$ cat src/rtl/spi_mitm_sequencer.sv
// rtl/spi_mitm_sequencer.sv - per-frame SPI MITM controller: MOSI trigger match and MISO byte substitution
module spi_mitm_sequencer #(
  parameter int DATA_SIZE   = 8,
  parameter int CNT_W       = 4,
  parameter int SYNC_STAGES = 2
) (
  input  logic                 sys_clk,
  input  logic                 rst,
  input  logic                 ss_in,
  input  logic                 sclk_in,
  input  logic                 mosi_in,
  input  logic [DATA_SIZE-1:0] cfg_trigger,
  input  logic [DATA_SIZE-1:0] cfg_replace,
  input  logic [CNT_W-1:0]     cfg_count,
  input  logic                 cfg_arm,
  output logic                 armed,
  output logic                 frame_active,
  output logic                 miso_sel,
  output logic                 miso_repl_bit,
  output logic [DATA_SIZE-1:0] mosi_byte,
  output logic                 byte_done,
  output logic                 hit
);

  localparam int BCW = $clog2(DATA_SIZE + 1);
  localparam logic [BCW-1:0] LAST_BIT = BCW'(DATA_SIZE - 1);

  typedef enum logic [1:0] {IDLE, WAIT_TRIG, REPLACE, PASS} state_t;

  state_t                 state;
  logic [SYNC_STAGES-1:0] ss_sync, sclk_sync, mosi_sync;
  logic                   ss_d, sclk_d;
  logic                   ss_s, sclk_s, mosi_s;
  logic                   ss_rise, ss_fall, sclk_rise, sclk_fall;
  logic [BCW-1:0]         bit_cnt;
  logic [DATA_SIZE-1:0]   shift_in;
  logic [DATA_SIZE-1:0]   out_sr;
  logic [CNT_W-1:0]       rem;
  logic [DATA_SIZE-1:0]   new_byte;
  logic                   byte_end;
  logic                   trig_hit;

  // Synchronizers; ss chain resets high so a mid-frame reset release is not seen as a frame start
  always_ff @(posedge sys_clk or posedge rst) begin
    if (rst) begin
      ss_sync   <= '1;
      sclk_sync <= '0;
      mosi_sync <= '0;
    end else begin
      ss_sync   <= {ss_sync[SYNC_STAGES-2:0], ss_in};
      sclk_sync <= {sclk_sync[SYNC_STAGES-2:0], sclk_in};
      mosi_sync <= {mosi_sync[SYNC_STAGES-2:0], mosi_in};
    end
  end

  assign ss_s   = ss_sync[SYNC_STAGES-1];
  assign sclk_s = sclk_sync[SYNC_STAGES-1];
  assign mosi_s = mosi_sync[SYNC_STAGES-1];

  // Edge-detect delay flops; previous-SS starts high so ss must be seen low before a frame can start
  always_ff @(posedge sys_clk or posedge rst) begin
    if (rst) begin
      ss_d   <= 1'b1;
      sclk_d <= 1'b0;
    end else begin
      ss_d   <= ss_s;
      sclk_d <= sclk_s;
    end
  end

  assign ss_rise   = ss_s & ~ss_d;
  assign ss_fall   = ~ss_s & ss_d;
  assign sclk_rise = sclk_s & ~sclk_d;
  assign sclk_fall = ~sclk_s & sclk_d;

  // Byte being completed by this rising edge, and whether it fires the trigger
  always_comb begin
    new_byte = {shift_in[DATA_SIZE-2:0], mosi_s};
    byte_end = (state != IDLE) && !ss_fall && sclk_rise && (bit_cnt == LAST_BIT);
    trig_hit = byte_end && (state == WAIT_TRIG) && (new_byte == cfg_trigger);
  end

  // Frame sequencer: capture, trigger compare, replacement shift-out and one-shot arming
  always_ff @(posedge sys_clk or posedge rst) begin
    if (rst) begin
      state         <= IDLE;
      armed         <= 1'b0;
      frame_active  <= 1'b0;
      miso_sel      <= 1'b0;
      miso_repl_bit <= 1'b0;
      mosi_byte     <= '0;
      byte_done     <= 1'b0;
      hit           <= 1'b0;
      bit_cnt       <= '0;
      shift_in      <= '0;
      out_sr        <= '0;
      rem           <= '0;
    end else begin
      byte_done <= 1'b0;
      hit       <= 1'b0;

      // A new arm request wins over the hit that consumes the current one
      if (cfg_arm) begin
        armed <= 1'b1;
      end else if (trig_hit) begin
        armed <= 1'b0;
      end

      if (ss_fall) begin
        // Frame end cancels any partial byte and any pending replacement
        state         <= IDLE;
        frame_active  <= 1'b0;
        miso_sel      <= 1'b0;
        miso_repl_bit <= 1'b0;
        bit_cnt       <= '0;
        shift_in      <= '0;
        rem           <= '0;
      end else if (state == IDLE) begin
        if (ss_rise) begin
          frame_active <= 1'b1;
          bit_cnt      <= '0;
          shift_in     <= '0;
          state        <= armed ? WAIT_TRIG : PASS;
        end
      end else begin
        if (sclk_rise) begin
          shift_in <= new_byte;
          if (byte_end) begin
            mosi_byte <= new_byte;
            byte_done <= 1'b1;
            bit_cnt   <= '0;
            if (trig_hit) begin
              hit <= 1'b1;
              if (cfg_count != '0) begin
                rem   <= cfg_count;
                state <= REPLACE;
              end else begin
                state <= PASS;
              end
            end else if (state == REPLACE) begin
              rem <= rem - CNT_W'(1);
              if (rem == CNT_W'(1)) begin
                state <= PASS;
              end
            end
          end else begin
            bit_cnt <= bit_cnt + BCW'(1);
          end
        end

        if (sclk_fall) begin
          if (state == REPLACE) begin
            if (bit_cnt == '0) begin
              out_sr        <= cfg_replace;
              miso_sel      <= 1'b1;
              miso_repl_bit <= cfg_replace[DATA_SIZE-1];
            end else begin
              out_sr        <= out_sr << 1;
              miso_repl_bit <= out_sr[DATA_SIZE-2];
            end
          end else begin
            // Dropping on the fall keeps the final replaced bit valid across its rising edge
            miso_sel      <= 1'b0;
            miso_repl_bit <= 1'b0;
          end
        end
      end
    end
  end

endmodule

$ cat config.mk
export PLATFORM = asap7
export DESIGN_NAME = spi_mitm_sequencer
export DESIGN_NICKNAME = d
export VERILOG_FILES = /design/src/rtl/spi_mitm_sequencer.sv
export SDC_FILE = /design/constraint.sdc
export NUM_CORES = 1
export LEC_CHECK = 0
export ABC_AREA = 1
export BUFFER_PORTS_ARGS = -buffer_cell BUFx4_ASAP7_75t_R
export CAP_MARGIN = 10
export CORE_MARGIN = 1.5
export CORE_UTILIZATION = 38
export CORNER = TC
export DETAILED_ROUTE_END_ITERATION = 16
export GPL_ROUTABILITY_DRIVEN = 0
export PLACE_DENSITY_LB_ADDON = 0.3
export SLEW_MARGIN = 10
export SYNTH_ARGS = -nofsm -noshare
export SYNTH_HDL_FRONTEND = slang
export SYNTH_SLANG_ARGS = --single-unit
export TNS_END_PERCENT = 5
$ cat constraint.sdc
# times in ps, capacitances in fF
create_clock -name sys_clk -period 290 [get_ports sys_clk]
set_input_delay 29 -clock sys_clk [delete_from_list [all_inputs] [get_ports sys_clk]]
set_output_delay 29 -clock sys_clk [all_outputs]
set_load 0.5 [all_outputs]
* Word-level counts from Yosys, hierarchy flattened
Index checks and enable logic that the tools add are counted.
W data, S select, Z words.
** Storage, ports and cells
- Bits in read-only memories :: 0
- Latch bits :: 0
- Register bits :: 46
- Memory bits (writable) :: 0
- Memories kept :: 0
** Cells by class
- Reductions and logical operators :: 29
- Eq/ne operators :: 9
- Order comparisons :: 0
- Div/mod/pow operators :: 0
- Add/subtract/negate cells :: 2
- Bitwise logic cells :: 10
- Shift operators :: 0
- Mux-type cells :: 51
- $mul :: 0
** Operator list (count)
- $mux W4 :: 12
- $mux W7 :: 5
- $mux W1 :: 25
- $mux W2 :: 9
- $reduce_bool A2 Y1 :: 7
- $reduce_bool A4 Y1 :: 3
- $reduce_and A5 Y1 :: 2
- $reduce_bool A3 Y1 :: 3
- $eq A8 B8 Y1 :: 1
- $reduce_and A4 Y1 :: 2
- $ne A3 B2 Y1 const B :: 2
- $not A1 Y1 :: 6
- $reduce_and A2 Y1 :: 3
- $logic_and A1 B1 Y1 :: 5
- $add A4 B1 Y4 const B :: 1
- $and A1 B1 Y1 :: 4
- $eq A4 B1 Y1 const B :: 1
- $eq A4 B3 Y1 const B :: 1
- $logic_not A4 Y1 :: 1
- $sub A4 B1 Y4 const B :: 1
- $ne A3 B3 Y1 const B :: 1
- $reduce_and A3 Y1 :: 1
- $eq A2 B1 Y1 const B :: 1
- $eq A2 B2 Y1 const B :: 1
- other kinds (3) :: 3

* Logic depth before layout (Yosys ltp)
Gate-level depths: netlist of the first run.
- Word-level depth :: 13
- Mapped depth :: 9

* Least setup slack after synthesis of the first run
No wires, ideal clock.
- Path kind :: flip-flop to flip-flop
- From :: register ss_sync[1]
- To :: register out_sr[2]
- Required time :: 261.6 ps
- Path buffers :: 1
- Setup slack :: -1.0 ps
- Arrival time :: 262.6 ps
- Cell stages (with the launch flop) :: 8
- Path through :: DFFASRHQNx1 > NAND2x2 > AND2x2 > AND3x1 > BUFx3 > INVx1 > AO21x1 > OAI22x1
** Between the ends
- Longest elaborated chain between the ends :: 4
** Ends and longest elaborated chain
- start: declaration :: RTL line 31 : logic [SYNC_STAGES-1:0] ss_sync, sclk_sync, mosi_sync;
- start signal: assignment :: RTL line 50 : ss_sync <= {ss_sync[SYNC_STAGES-2:0], ss_in};
- $not A1 Y1 :: RTL line 72 : assign ss_fall = ~ss_s & ss_d;
- $and A1 B1 Y1 :: RTL line 72
- $not A1 Y1 (no line)
- $reduce_and A4 Y1 (no line)
- end signal: assignment :: RTL line 154 : out_sr <= cfg_replace;
- end signal: assignment :: RTL line 158 : out_sr <= out_sr << 1;
- end: declaration :: RTL line 37 : logic [DATA_SIZE-1:0] out_sr;
No other way between the ends.
A chain may end at the register's enable or synchronous reset.

* Final worst setup path of the first run
- From :: register ss_d
- To :: register rem[1]
** Between the ends
- Longest elaborated chain between the ends :: 12
- Elaborated cells on any way between the ends :: 18
- Classes of those cells :: eq/ne: 2; mux: 5; bitwise: 1; reduce/logical: 10
** Ends and longest elaborated chain
- start: declaration :: RTL line 32 : logic ss_d, sclk_d;
- start signal: assignment :: RTL line 66 : ss_d <= ss_s;
- $and A1 B1 Y1 * :: RTL line 72
- $logic_not A1 Y1 :: RTL line 79 : byte_end = (state != IDLE) && !ss_fall && sclk_rise && (bit_cnt == LAST_BIT);
- $logic_and A1 B1 Y1 (3 in a row) :: RTL line 79
- $logic_and A1 B1 Y1 (2 in a row) :: RTL line 80 : trig_hit = byte_end && (state == WAIT_TRIG) && (new_byte == cfg_trigger);
- $mux W4 :: RTL line 132 : if (trig_hit) begin
- $mux W4 :: RTL line 128 : if (byte_end) begin
- $mux W4 :: RTL line 126 : if (sclk_rise) begin
- $mux W4 :: RTL line 118 : end else if (state == IDLE) begin
- $mux W4 :: RTL line 109 : if (ss_fall) begin
- end signal: assignment :: RTL line 135 : rem <= cfg_count;
- end signal: assignment :: RTL line 141 : rem <= rem - CNT_W'(1);
- end: declaration :: RTL line 38 : logic [CNT_W-1:0] rem;
Every way passes the cells marked *; elsewhere a longest branch is shown, timed or not. The select of a mux whose other input is x is not followed.

==> flow_summary.yaml, run 1 <==
global_routing:
  grt_overflow: 0
  grt_pass1_vias: 2620
  grt_max_degree: 22
  grt_usage_pct: 5.112
  grt_first_pass_wirelength_mm: 1.216
floorplanning:
  dieArea_sq_um: 178.0
  die_h_um: 13.34
  io_pins: 40
  core_area_sq_um: 103.0
  die_w_um: 13.34
  start_util_pct: 39.44
  core.rowCount: 37
synth:
  synth_cell_types: 29
  synth-seq-cells: 46
  post-synth-top-area-cell: "DFFASRHQNx1"
  synth_area_sq_um: 40.63
  ys_warn_count: 1
  synthArstFlopShare_pct: 100.0
  synth_cells: 280
  synthTopCellsByArea: "DFFASRHQNx1 43%, NOR2x1 8.0%, NAND2x1 5.0%"
  ys_seq_area_share_pct: 42.91
  ys.flop_type: "DFFASRHQNx1"
  netlist.area_leader.share_pct: 42.91
  avgSynthCellArea_sq_um: 0.1451
sta:
  final-hold-violation-count: 0
  slew_headroom_pct: 67.88
  rsz0062_at_grt: "no"
  max_freq_mhz: 3590
  fin_worst_skew_ps: 6.212
  period_minus_slack_ps: 278.6
  drv_slew: 0
  finalCritPeriodShare_pct: 96.06
  worst_pin_slew_ps: 102.8
  setup_violations: 0
  tns_ps: 0
cts:
  postCtsSetupBuffers: 0
  tritoncts: "done"
  post_cts_resized: 0
  cts_hold_buffers: 14
  clk_pin_slew_worst_paths_ps: 41
  clock-sinks: 46
  clock_latency_ps: 56
  numCtsBuffers: 5
  clockRootBuffer: "BUFx2"
  clockBufferDepth: 2
  htreeDepth: 2
flow_run:
  max_cap_violations: 0
power_and_ir_drop:
  power.density_mw_per_mm2: 11750
  pwr-share-comb_pct: 46.8
  p_leak_nw: 36.16
  p_int_mw: 0.3654
  power_switching_share_pct: 40.07
  power_switching_mw: 0.2443
  ir_drop_uv: 5390
  clkPwrFrac_pct: 17.1
  p_seq_share_pct: 36.1
  total_power_mw: 0.6097
placed_design:
  port_buffers: 39
  dp_hpwl_um: 577.4
cells_and_area:
  diodes: 0
  drive_gt1_share_pct: 31.83
  area_growth_pct: 27.74
  layout_common_cells: "46 x DFFASRHQNx1, 46 x TIEHIx1, 39 x BUFx4"
  final.fill_count: 536
  layout.nets: 424
critical_path:
  crit_type: "register to register"
  crit_arrival_ps: 318
  critPathLaunchType: "register"
  crit_required_ps: 330
  path_max_fanout: 9
  end_kind: "register"
status:
  status: "finished, final reports clean"
detailed_routing:
  avgRoutedWirePerCell_um: 1.499
  drc_errors: 0
  viasPerCell: 5.658
  drtIter0Drc: 70
  drt_wl_total_um: 709
  vias: 2676
  ant_nets: 0
  first_pass_iters: 3
worst_hold_path:
  min_path_type: "primary input to register"
## synth_stat cells (2+ instances only)
library cell and number:
NAND3x1 8, INVx3 3, DFFASRHQNx1 46, XOR2x2 11, AOI21x1 7, NAND2x2 2
AND2x2 6, AND3x1 5, OA21x2 3, BUFx2 9, OAI21x1 17, OAI22x1 13
NAND3x2 3, XNOR2x2 4, NOR3x1 6, NAND2x1 23, AO21x1 21, OR2x2 2
NOR2x1 37, OR3x1 2, INVx1 40, NOR2x2 5
## worst paths after layout
check / startpoint / end / slack, ps / cells past startpoint
min in group asynchronous: rst / mosi_byte[7]$_DFFE_PP0P_ / 7 / 3
setup / recovery: ss_d$_DFF_PP1_ / rem[1]$_DFFE_PP0P_ / 11 / 9
setup reg to reg: ss_d$_DFF_PP1_ / rem[1]$_DFFE_PP0P_ / 11 / 9
max in group asynchronous: rst / bit_cnt[3]$_DFFE_PP0P_ / 196 / 4
hold reg to reg: ss_sync[0]$_DFF_PP1_ / ss_sync[1]$_DFF_PP1_ / 42 / 1
hold / removal: cfg_replace[0] / out_sr[0]$_DFFE_PP0P_ / 6 / 3
## through the flow
step,cell area (sq um),utilization [%],worst slack [ps],cells,hold WS (ps)
after floorplan,42.62,-,6.173,325,18.62
after detailed placement,50.07,48.59,11.79,451,41.68
after CTS,51.90,50.38,11.77,473,4.066
final,51.90,50.38,11.41,473,5.874
after global placement,50.07,48.59,12.56,451,41.57
after global routing,51.90,50.38,2.195,473,1.449
## state kept, by name, summed over array words and instances (netlist names)
register and count:
mosi_byte 8, armed 1, sclk_sync 2, miso_sel 1, mosi_sync 2, hit 1
frame_active 1, rem 4, bit_cnt 4, out_sr 7, sclk_d 1, ss_d 1
miso_repl_bit 1, state 2, byte_done 1, shift_in 7, ss_sync 2
## power groups by stage
stage	logic [mW]	registers [mW]	clock network [mW]
after global routing	0.301	0.223	0.112
after detailed placement	0.282	0.225	0
after floorplan	0.223	0.224	0
after CTS	0.286	0.220	0.107
after global placement	0.280	0.224	0
final	0.285	0.220	0.105
## critical path, stage by stage, from the launching register on
cell	delay [ps]
DFFASRHQNx1	78
INVx3	16
NAND2x2	11
BUFx6f	26
NAND3x2	22
NOR2x2	19
AO21x1	38
INVx2	25
NAND3x1	16
OAI21x1	11
## layer usage
metal	vias up	GRT usage, %	routed length, um
M6	0	0	0
M3	86	9.818	344
M1	1076	-	-
M2	1491	11.78	297
M5	0	1.504	21
M7	-	0	0
M4	23	1.908	45
## final cells by class
type	instances	area [sq um]	area share (%)
clock buffers	8	0.8165	1.573
tie cells	46	2.012	3.876
repair buffers	77	7.159	13.79
multi-input cells	178	20.27	39.04
inverters	44	2.056	3.961
well taps	74	2.158	4.157
flip-flops and latches	46	17.44	33.60
## cells by family after synthesis
logic type | count (synthesis) | share of synthesized area [%]
simple gates | 101 | 26.84
compound gates | 62 | 17.12
buf+inv | 55 | 7.104
flops | 46 | 42.91
xor+xnor | 15 | 5.920
other cells | 1 | 0.1076
No activity file was read; power rests on OpenSTA's default activity.
==> inputs of run 2 (changes only) <==
- CELL_PAD_IN_SITES_DETAIL_PLACEMENT: not set -> 1
- CELL_PAD_IN_SITES_GLOBAL_PLACEMENT: not set -> 1
==> flow_summary.yaml, run 2 (synthesized netlist as in run 1, its figures left out) <==
status:
  status: "finished, final reports clean"
sta:
  slew_headroom_pct: 66.52
  max_freq_mhz: 3537
  drv_slew: 0
  finalCritPeriodShare_pct: 97.48
  setup_violations: 0
  period_minus_slack_ps: 282.7
  rsz0062_at_grt: "no"
  tns_ps: 0
  holdWs_ps: 5.761
  final-hold-violation-count: 0
  worst_pin_slew_ps: 107.1
  fin_worst_skew_ps: 5.843
critical_path:
  end_kind: "register"
  path_max_fanout: 10
  crit_required_ps: 328
  slowest_stage: "DFFASRHQNx1"
  crit_arrival_ps: 321
  critPathLaunchType: "register"
  cp_slowest_stage_delay_ps: 80
  path_cells: "AND2x2 -> OA21x2 -> NAND2x1 -> BUFx3 -> AND2x2 -> NAND2x1 -> OAI21x1 -> AOI21x1"
  crit_type: "register to register"
floorplanning:
  core_area_sq_um: 103.0
  dieArea_sq_um: 178.0
  core.rowCount: 37
  die_w_um: 13.34
  die_h_um: 13.34
  io_pins: 40
  start_util_pct: 39.44
cts:
  clockRootBuffer: "BUFx2"
  numCtsBuffers: 5
  clk_pin_slew_worst_paths_ps: 41
  clockBufferDepth: 2
  htreeDepth: 2
  tritoncts: "done"
  clock_latency_ps: 57
  clock-sinks: 46
detailed_routing:
  drtIter0Drc: 59
  first_pass_iters: 3
  avgRoutedWirePerCell_um: 1.641
  ant_nets: 0
  vias: 2737
  viasPerCell: 5.774
  drc_errors: 0
  drt_wl_total_um: 778
cells_and_area:
  drive_gt1_share_pct: 32.25
  largest_reg_flops: 8
  diodes: 0
  area_growth_pct: 27.59
  top_regs: "mosi_byte: 8 flops, out_sr: 7 flops, shift_in: 7 flops"
  layout_common_cells: "46 x DFFASRHQNx1, 46 x TIEHIx1, 39 x BUFx4"
  layout.nets: 426
  top_register: "mosi_byte"
  final.fill_count: 699
power_and_ir_drop:
  total_power_mw: 0.5929
  p_leak_nw: 36.02
  ir_drop_uv: 3643
  power.density_mw_per_mm2: 11430
global_routing:
  grt_max_degree: 26
  grt_overflow: 0
  grt_usage_pct: 5.597
  grt_first_pass_wirelength_mm: 1.304
  grt_pass1_vias: 2764
placed_design:
  dp_hpwl_um: 623.8
  port_buffers: 39
worst_hold_path:
  min_path_type: "primary input to register"
flow_run:
  max_cap_violations: 0
[run 2: worst paths after layout]
kind | start | to | slack [ps] | cells past startpoint
max | state[0]$_DFFE_PP0P_ | bit_cnt[3]$_DFFE_PP0P_ | 7 | 8
max reg2reg | state[0]$_DFFE_PP0P_ | bit_cnt[3]$_DFFE_PP0P_ | 7 | 8
min | cfg_replace[0] | out_sr[0]$_DFFE_PP0P_ | 6 | 3
min reg2reg | mosi_sync[0]$_DFF_PP0_ | mosi_sync[1]$_DFF_PP0_ | 45 | 1
min in group asynchronous | rst | out_sr[3]$_DFFE_PP0P_ | 7 | 3
max in group asynchronous | rst | shift_in[3]$_DFFE_PP0P_ | 203 | 4
[run 2: power by group]
group	internal, mW	leakage (nW)	switching [mW]	total [mW]
logic	0.132	28.2	0.159	0.291
clock network	0.0227	0.512	0.0590	0.0817
registers	0.190	7.34	0.0302	0.220
[run 2: area by class of cell]
class,count,area (sq um),share of cell area (%)
clock buffers,6,0.4374,0.8436
clock inverters,1,0.08748,0.1687
inverters,44,2.056,3.965
multi-input cells,178,20.28,39.12
flip-flops and latches,46,17.44,33.63
well taps,74,2.158,4.162
tie cells,46,2.012,3.881
repair buffers,79,7.377,14.23
[run 2: worst max-delay path: cells and delay by family (launching register included)]
kind / cells / cell delay, ps
buffers and inverters: 1 / 31
AOI/OAI and AO/OA: 3 / 54
DFF: 1 / 80
and+or+nand+nor: 4 / 96
[run 2: what timing repair did]
action	4_1_cts	5_1_grt
setup endpoints to repair	0	7
hold endpoints to repair	28	1
setup buffers	0	3
hold buffers	14	1
resized for setup	0	1
[run 2: through the flow]
step / instances / util, % / instance area (sq um) / setup WS [ps]
after floorplan: 325 / - / 42.62 / 6.173
after global placement: 449 / 48.48 / 49.95 / 8.754
after detailed placement: 449 / 48.48 / 49.95 / 3.113
after CTS: 470 / 49.98 / 51.50 / 0.8950
after global routing: 474 / 50.32 / 51.85 / 0.3694
final: 474 / 50.32 / 51.85 / 7.298
[run 2: metal layers]
metal  GRT usage, %  routed length (um)  vias to the layer above
M4            1.908                  44                       29
M2            11.67                 303                     1550
M1                -                   -                     1078
M5            1.436                  18                        0
M3            12.06                 411                       80
M7                0                   0                        -
M6                0                   0                        0
